--- src/rtl/hazard_scoreboard.sv ---
// -----------------------------------------------------------------------------
// hazard_scoreboard
//
// Register-pending scoreboard for the in-order pipeline. Every long-latency
// write (load, mul, div) marks its destination pending from issue until its
// writeback. The instruction in ID is stalled on a RAW or WAW conflict against
// a pending register, or when the in-flight limit has been reached.
//
// Ports
//   clk, rst_n            clock, asynchronous active-low reset
//   id_valid              valid instruction in IF/ID
//   id_rs1, id_rs2        source register indices
//   id_rs1_used/rs2_used  source field actually read
//   id_rd, id_rd_we       destination index and write enable
//   id_long               instruction is long-latency
//   flush                 squash the instruction in ID
//   wb_valid, wb_rd       long-latency writeback this cycle
//   stall                 hold PC and IF/ID, bubble into ID/EX (combinational)
//   pend_cnt              long-latency operations in flight
//   full                  pend_cnt == MAX_PEND
//   stall_cycles          saturating count of stalled cycles
//   err                   sticky: writeback to a non-pending register or x0
// -----------------------------------------------------------------------------
module hazard_scoreboard #(
   parameter int unsigned NREG     = 32,
   parameter int unsigned AW       = 5,
   parameter int unsigned MAX_PEND = 4,
   parameter int unsigned CNT_W    = 16,
   localparam int unsigned PW      = $clog2(MAX_PEND + 1)
) (
   input  logic             clk,
   input  logic             rst_n,
   input  logic             id_valid,
   input  logic [AW-1:0]    id_rs1,
   input  logic [AW-1:0]    id_rs2,
   input  logic             id_rs1_used,
   input  logic             id_rs2_used,
   input  logic [AW-1:0]    id_rd,
   input  logic             id_rd_we,
   input  logic             id_long,
   input  logic             flush,
   input  logic             wb_valid,
   input  logic [AW-1:0]    wb_rd,
   output logic             stall,
   output logic [PW-1:0]    pend_cnt,
   output logic             full,
   output logic [CNT_W-1:0] stall_cycles,
   output logic             err
);

   localparam logic [PW-1:0]    CntMax   = PW'(MAX_PEND);
   localparam logic [CNT_W-1:0] StallMax = '1;

   // State
   logic [NREG-1:0]  pending_q, pending_d;
   logic [PW-1:0]    cnt_q, cnt_d;
   logic [CNT_W-1:0] sc_q, sc_d;
   logic             err_q, err_d;

   // One-hot decodes. Bit 0 is never set, so register 0 can never match a
   // pending bit and indices outside NREG decode to nothing.
   logic [NREG-1:0] rs1_dec, rs2_dec, rd_dec, wb_dec;

   always_comb begin
      rs1_dec = '0;
      rs2_dec = '0;
      rd_dec  = '0;
      wb_dec  = '0;
      for (int unsigned r = 1; r < NREG; r++) begin
         rs1_dec[r] = (id_rs1 == AW'(r));
         rs2_dec[r] = (id_rs2 == AW'(r));
         rd_dec[r]  = (id_rd  == AW'(r));
         wb_dec[r]  = (wb_rd  == AW'(r));
      end
   end

   // Hazard evaluation
   logic [NREG-1:0] eff;
   logic            wb_clear;
   logic            long_wr;
   logic            raw1, raw2, waw, cap;
   logic            at_max;
   logic            issue;

   always_comb begin
      // A same-cycle writeback is bypassed WB->ID, so it no longer blocks.
      eff      = pending_q & ~(wb_valid ? wb_dec : '0);
      wb_clear = wb_valid & (|(pending_q & wb_dec));
      long_wr  = id_long & id_rd_we & (|rd_dec);
      raw1     = id_rs1_used & (|(eff & rs1_dec));
      raw2     = id_rs2_used & (|(eff & rs2_dec));
      waw      = id_rd_we & (|(eff & rd_dec));
      at_max   = (cnt_q >= CntMax);
      // cnt never exceeds MAX_PEND, so "cnt - clear >= MAX_PEND" reduces to
      // "at the limit and nothing retiring this cycle".
      cap      = long_wr & at_max & ~wb_clear;
      stall    = id_valid & ~flush & (raw1 | raw2 | waw | cap);
      issue    = id_valid & ~flush & ~stall & long_wr;
   end

   // Next state
   always_comb begin
      pending_d = pending_q;
      if (wb_clear) begin
         pending_d = pending_d & ~wb_dec;
      end
      // Applied after the clear so a same-register issue wins.
      if (issue) begin
         pending_d = pending_d | rd_dec;
      end

      cnt_d = cnt_q;
      unique case ({issue, wb_clear})
         2'b10: if (cnt_q < CntMax) cnt_d = cnt_q + PW'(1);
         2'b01: if (cnt_q != '0)    cnt_d = cnt_q - PW'(1);
         default: cnt_d = cnt_q;
      endcase

      // Any writeback that does not retire a pending register is a protocol
      // error; it leaves the bitmap and count untouched.
      err_d = err_q | (wb_valid & ~wb_clear);

      sc_d = sc_q;
      if (stall && (sc_q != StallMax)) begin
         sc_d = sc_q + CNT_W'(1);
      end
   end

   always_ff @(posedge clk or negedge rst_n) begin
      if (!rst_n) begin
         pending_q <= '0;
         cnt_q     <= '0;
         sc_q      <= '0;
         err_q     <= 1'b0;
      end else begin
         pending_q <= pending_d;
         cnt_q     <= cnt_d;
         sc_q      <= sc_d;
         err_q     <= err_d;
      end
   end

   assign pend_cnt     = cnt_q;
   assign full         = (cnt_q == CntMax);
   assign stall_cycles = sc_q;
   assign err          = err_q;

   // Invariants: the count always equals the bitmap population and x0 is
   // never pending.
   a_cnt_matches_bitmap: assert property (@(posedge clk) disable iff (!rst_n)
      $countones(pending_q) == int'(cnt_q));
   a_x0_never_pending: assert property (@(posedge clk) disable iff (!rst_n)
      !pending_q[0]);

endmodule
--- config.mk ---
export PLATFORM = asap7
export DESIGN_NAME = hazard_scoreboard
export DESIGN_NICKNAME = d
export VERILOG_FILES = /design/src/rtl/hazard_scoreboard.sv
export SDC_FILE = /design/constraint.sdc
export NUM_CORES = 1
export LEC_CHECK = 0
export ABC_AREA = 1
export ABC_CLOCK_PERIOD_IN_PS = 885
export BUFFER_PORTS_ARGS = -buffer_cell BUFx4_ASAP7_75t_R
export CORE_ASPECT_RATIO = 0.5
export CORE_MARGIN = 2.5
export CORE_UTILIZATION = 45
export CORNER = TC
export DETAILED_ROUTE_END_ITERATION = 16
export GPL_ROUTABILITY_DRIVEN = 0
export PLACE_DENSITY = 0.7
export SYNTH_ARGS = -nofsm -noshare
export SYNTH_HDL_FRONTEND = slang
export SYNTH_SLANG_ARGS = --single-unit
--- constraint.sdc ---
# times in ps, capacitances in fF
create_clock -name clk -period 885 [get_ports clk]
set_input_delay 177 -clock clk [delete_from_list [all_inputs] [get_ports clk]]
set_output_delay 177 -clock clk [all_outputs]
set_load 2 [all_outputs]
==> flow_metrics.env <==
export IMPL_post_cts_repair_setup_buffers=0
export IMPL_numCtsBuffers=5
export IMPL_maxSlewViolCount=0
export IMPL_drive_gt1_frac=0.1145
export IMPL_p_leak_nw=82.33
export IMPL_skew_ps=6.022
export IMPL_vias=7894
export IMPL_ys_top_cells_by_count="NOR2x1, NAND2x1, INVx1"
export IMPL_n_antenna_cell=0
export IMPL_layout_setup_ws_ps=71.33
export IMPL_yosysTopAreaCellShare=0.2135
export IMPL_grt_ovfl_total=0
export IMPL_ir_worst_vdd_mv=1.526
export IMPL_seqCellArea_um2=19.33
export IMPL_coreArea_um2=215.5
export IMPL_tns_ps=0
export IMPL_finish_utilization=0.5003
export IMPL_required_ps=708
export IMPL_cts_tree="done"
export IMPL_drc_errors=0
export IMPL_fillers=1186
export IMPL_synth_area_um2=99.98
export IMPL_die_h_um=15.54
export IMPL_clkLatencyLatePin_ps=62
export IMPL_track_usage=0.07212
export IMPL_max_cap_viol_count=0
export IMPL_synthArstFlopShare=1.000
export IMPL_grt_max_degree=52
export IMPL_postRouteWirelength_um=2502
export IMPL_hold_path_class="flop to flop"
export IMPL_grt_setup_unrepaired="no"
export IMPL_clockRootBuffer="BUFx4"
export IMPL_synth_top_area_cell="NOR2x1"
export IMPL_syn_avg_cell_area_um2=0.1118
export IMPL_ant_nets=0
export IMPL_hold_viol=0
export IMPL_nNetsFinal=1006
export IMPL_path_clk_slew_ps=33
export IMPL_worstPathMaxFanout=24
export IMPL_area_growth_pct=7.861
export IMPL_cts_sinks=51
export IMPL_p_per_area_nw_per_um2=1922
export IMPL_cts_buffer_depth=2
export IMPL_firstDrtPassIters=4
export IMPL_synth_ff_type="DFFASRHQNx1"
export IMPL_drt_initial_drc_count=146
export IMPL_dp_hpwl_um=2049
export IMPL_io_pins=51
export IMPL_dieArea_um2=405.3
export IMPL_via_per_inst=7.490
export IMPL_cts_resized=0
export IMPL_first_global_vias=6868
export IMPL_synth_most_common_cell="NOR2x1"
export IMPL_worstPathArrival_ps=637
export IMPL_htreeDepth=2
export IMPL_start_util=0.4639
export IMPL_multi_input_area_um2=73.24
export IMPL_synth_warnings=1
export IMPL_grt_pass1_wl_um=3751
export IMPL_ctsHoldBuffers=0
export IMPL_ys_seq_area_frac=0.1934
export IMPL_die_w_um=26.08
export IMPL_end_kind="output pin"
export IMPL_dp_slack_ps=91.48
export IMPL_io_buffers=50
export IMPL_status="finished clean"
export IMPL_synthCells=894
export IMPL_post_route_period_util=0.9194
export IMPL_wl_per_cell_um=2.374
export IMPL_path_class="input port to output pin"
export IMPL_slew_headroom=0.3746
export IMPL_ys_seq_elements=51
export IMPL_setup_viol=0
export IMPL_cp_start_kind="input port"
export IMPL_max_freq_mhz=1229
export IMPL_worstMarginPinSlew_ps=200.1
export IMPL_yosysUniqueCellTypes=28
export IMPL_fp_row_count=38
export IMPL_period_needed_ps=813.7
export IMPL_yosys_top_cells_area="NOR2x1, DFFASRHQNx1, NAND2x1"
-- kinds of logic after synthesis --
| family | synth area share |
|---|---|
| buffers and inverters | 0.07365 |
| xor gates and xnor gates | 0.02406 |
| DFF | 0.1934 |
| other | 0.0004375 |
| AOI/OAI and AO/OA | 0.1832 |
| and+or+nand+nor | 0.5253 |
-- metrics by stage --
stage	hold WS [ps]	area, um2	cells	total power [mW]
after floorplan	56.11	102.2	944	0.1453
after global placement	58.05	107.0	1046	0.1674
after detailed placement	58.35	107.0	1046	0.1686
after CTS	56.85	107.8	1054	0.2078
after global routing	57.89	107.8	1054	0.2149
final	56.37	107.8	1054	0.2073
-- where the power goes --
| part | internal [mW] | switching (mW) | total [mW] | leakage [nW] |
|---|---|---|---|---|
| Combinational | 0.0355 | 0.0641 | 0.0996 | 73.5 |
| Clock | 0.0154 | 0.0247 | 0.0401 | 1.07 |
| Sequential | 0.0567 | 0.0108 | 0.0675 | 7.78 |
-- layout make-up --
class	count	area share
clock buffers	6	0.006355
clock inverters	2	0.001758
well taps	76	0.02055
multi-input cells	712	0.6791
tie cells	51	0.02069
repair buffers	52	0.04895
inverters	104	0.04327
flip-flops and latches	51	0.1793
-- registers in the layout (all words and copies together) (netlist names) --
signal	count
err	1
pend_cnt	3
pending_q	31
stall_cycles	16
-- worst max-delay path, cell delays in order --
cell and delay (ps):
BUFx4 51, INVx3 61, NAND3x1 53, OAI21x1 44
NOR2x2 25, NOR2x1 17, AND2x2 23, NAND2x1 11
NOR2x1 12, AOI21x1 17, NOR2x1 18, NAND2x1 19
AND3x1 48, BUFx4 39
-- placed cells by master (no fill, tap or decap), drive strengths merged --
| master | Yosys | layout |
|---|---|---|
| AND2 | 18 | 18 |
| AND3 | 24 | 24 |
| AO21 | 5 | 5 |
| AOI21 | 17 | 17 |
| AOI22 | 2 | 2 |
| BUF | 26 | 58 |
| DFFASRHQN | 51 | 51 |
| INV | 104 | 106 |
| NAND2 | 134 | 134 |
| NAND3 | 37 | 37 |
| NOR2 | 253 | 253 |
| NOR3 | 12 | 12 |
| OAI21 | 90 | 90 |
| OAI22 | 35 | 35 |
| OR3 | 69 | 69 |
| OR5 | 1 | 1 |
| TIEHI | 1 | 51 |
| XNOR2 | 1 | 1 |
| XOR2 | 14 | 14 |
-- metal layers --
metal,wire length [um],track usage,share of wire,up-vias
M1,-,-,-,2994
M2,921,0.1706,0.37,4293
M3,1206,0.1433,0.48,554
M4,304,0.02166,0.12,50
M5,64,0.01314,0.026,3
M6,5,0,0.0020,0
M7,0,0,0,-
-- final timing paths --
kind / start / endpoint / slack [ps] / cells after the start
min reg2reg: stall_cycles[8] / stall_cycles[8] / 56 / 1
min in group asynchronous: rst_n / stall_cycles[0] / 125 / 1
max: wb_rd[4] / stall / 71 / 14
max reg2reg: stall_cycles[0] / stall_cycles[1] / 391 / 14
max in group asynchronous: rst_n / pending_q[2] / 711 / 1
min: stall_cycles[8] / stall_cycles[8] / 56 / 1
Power figures use the tool's default switching activity.
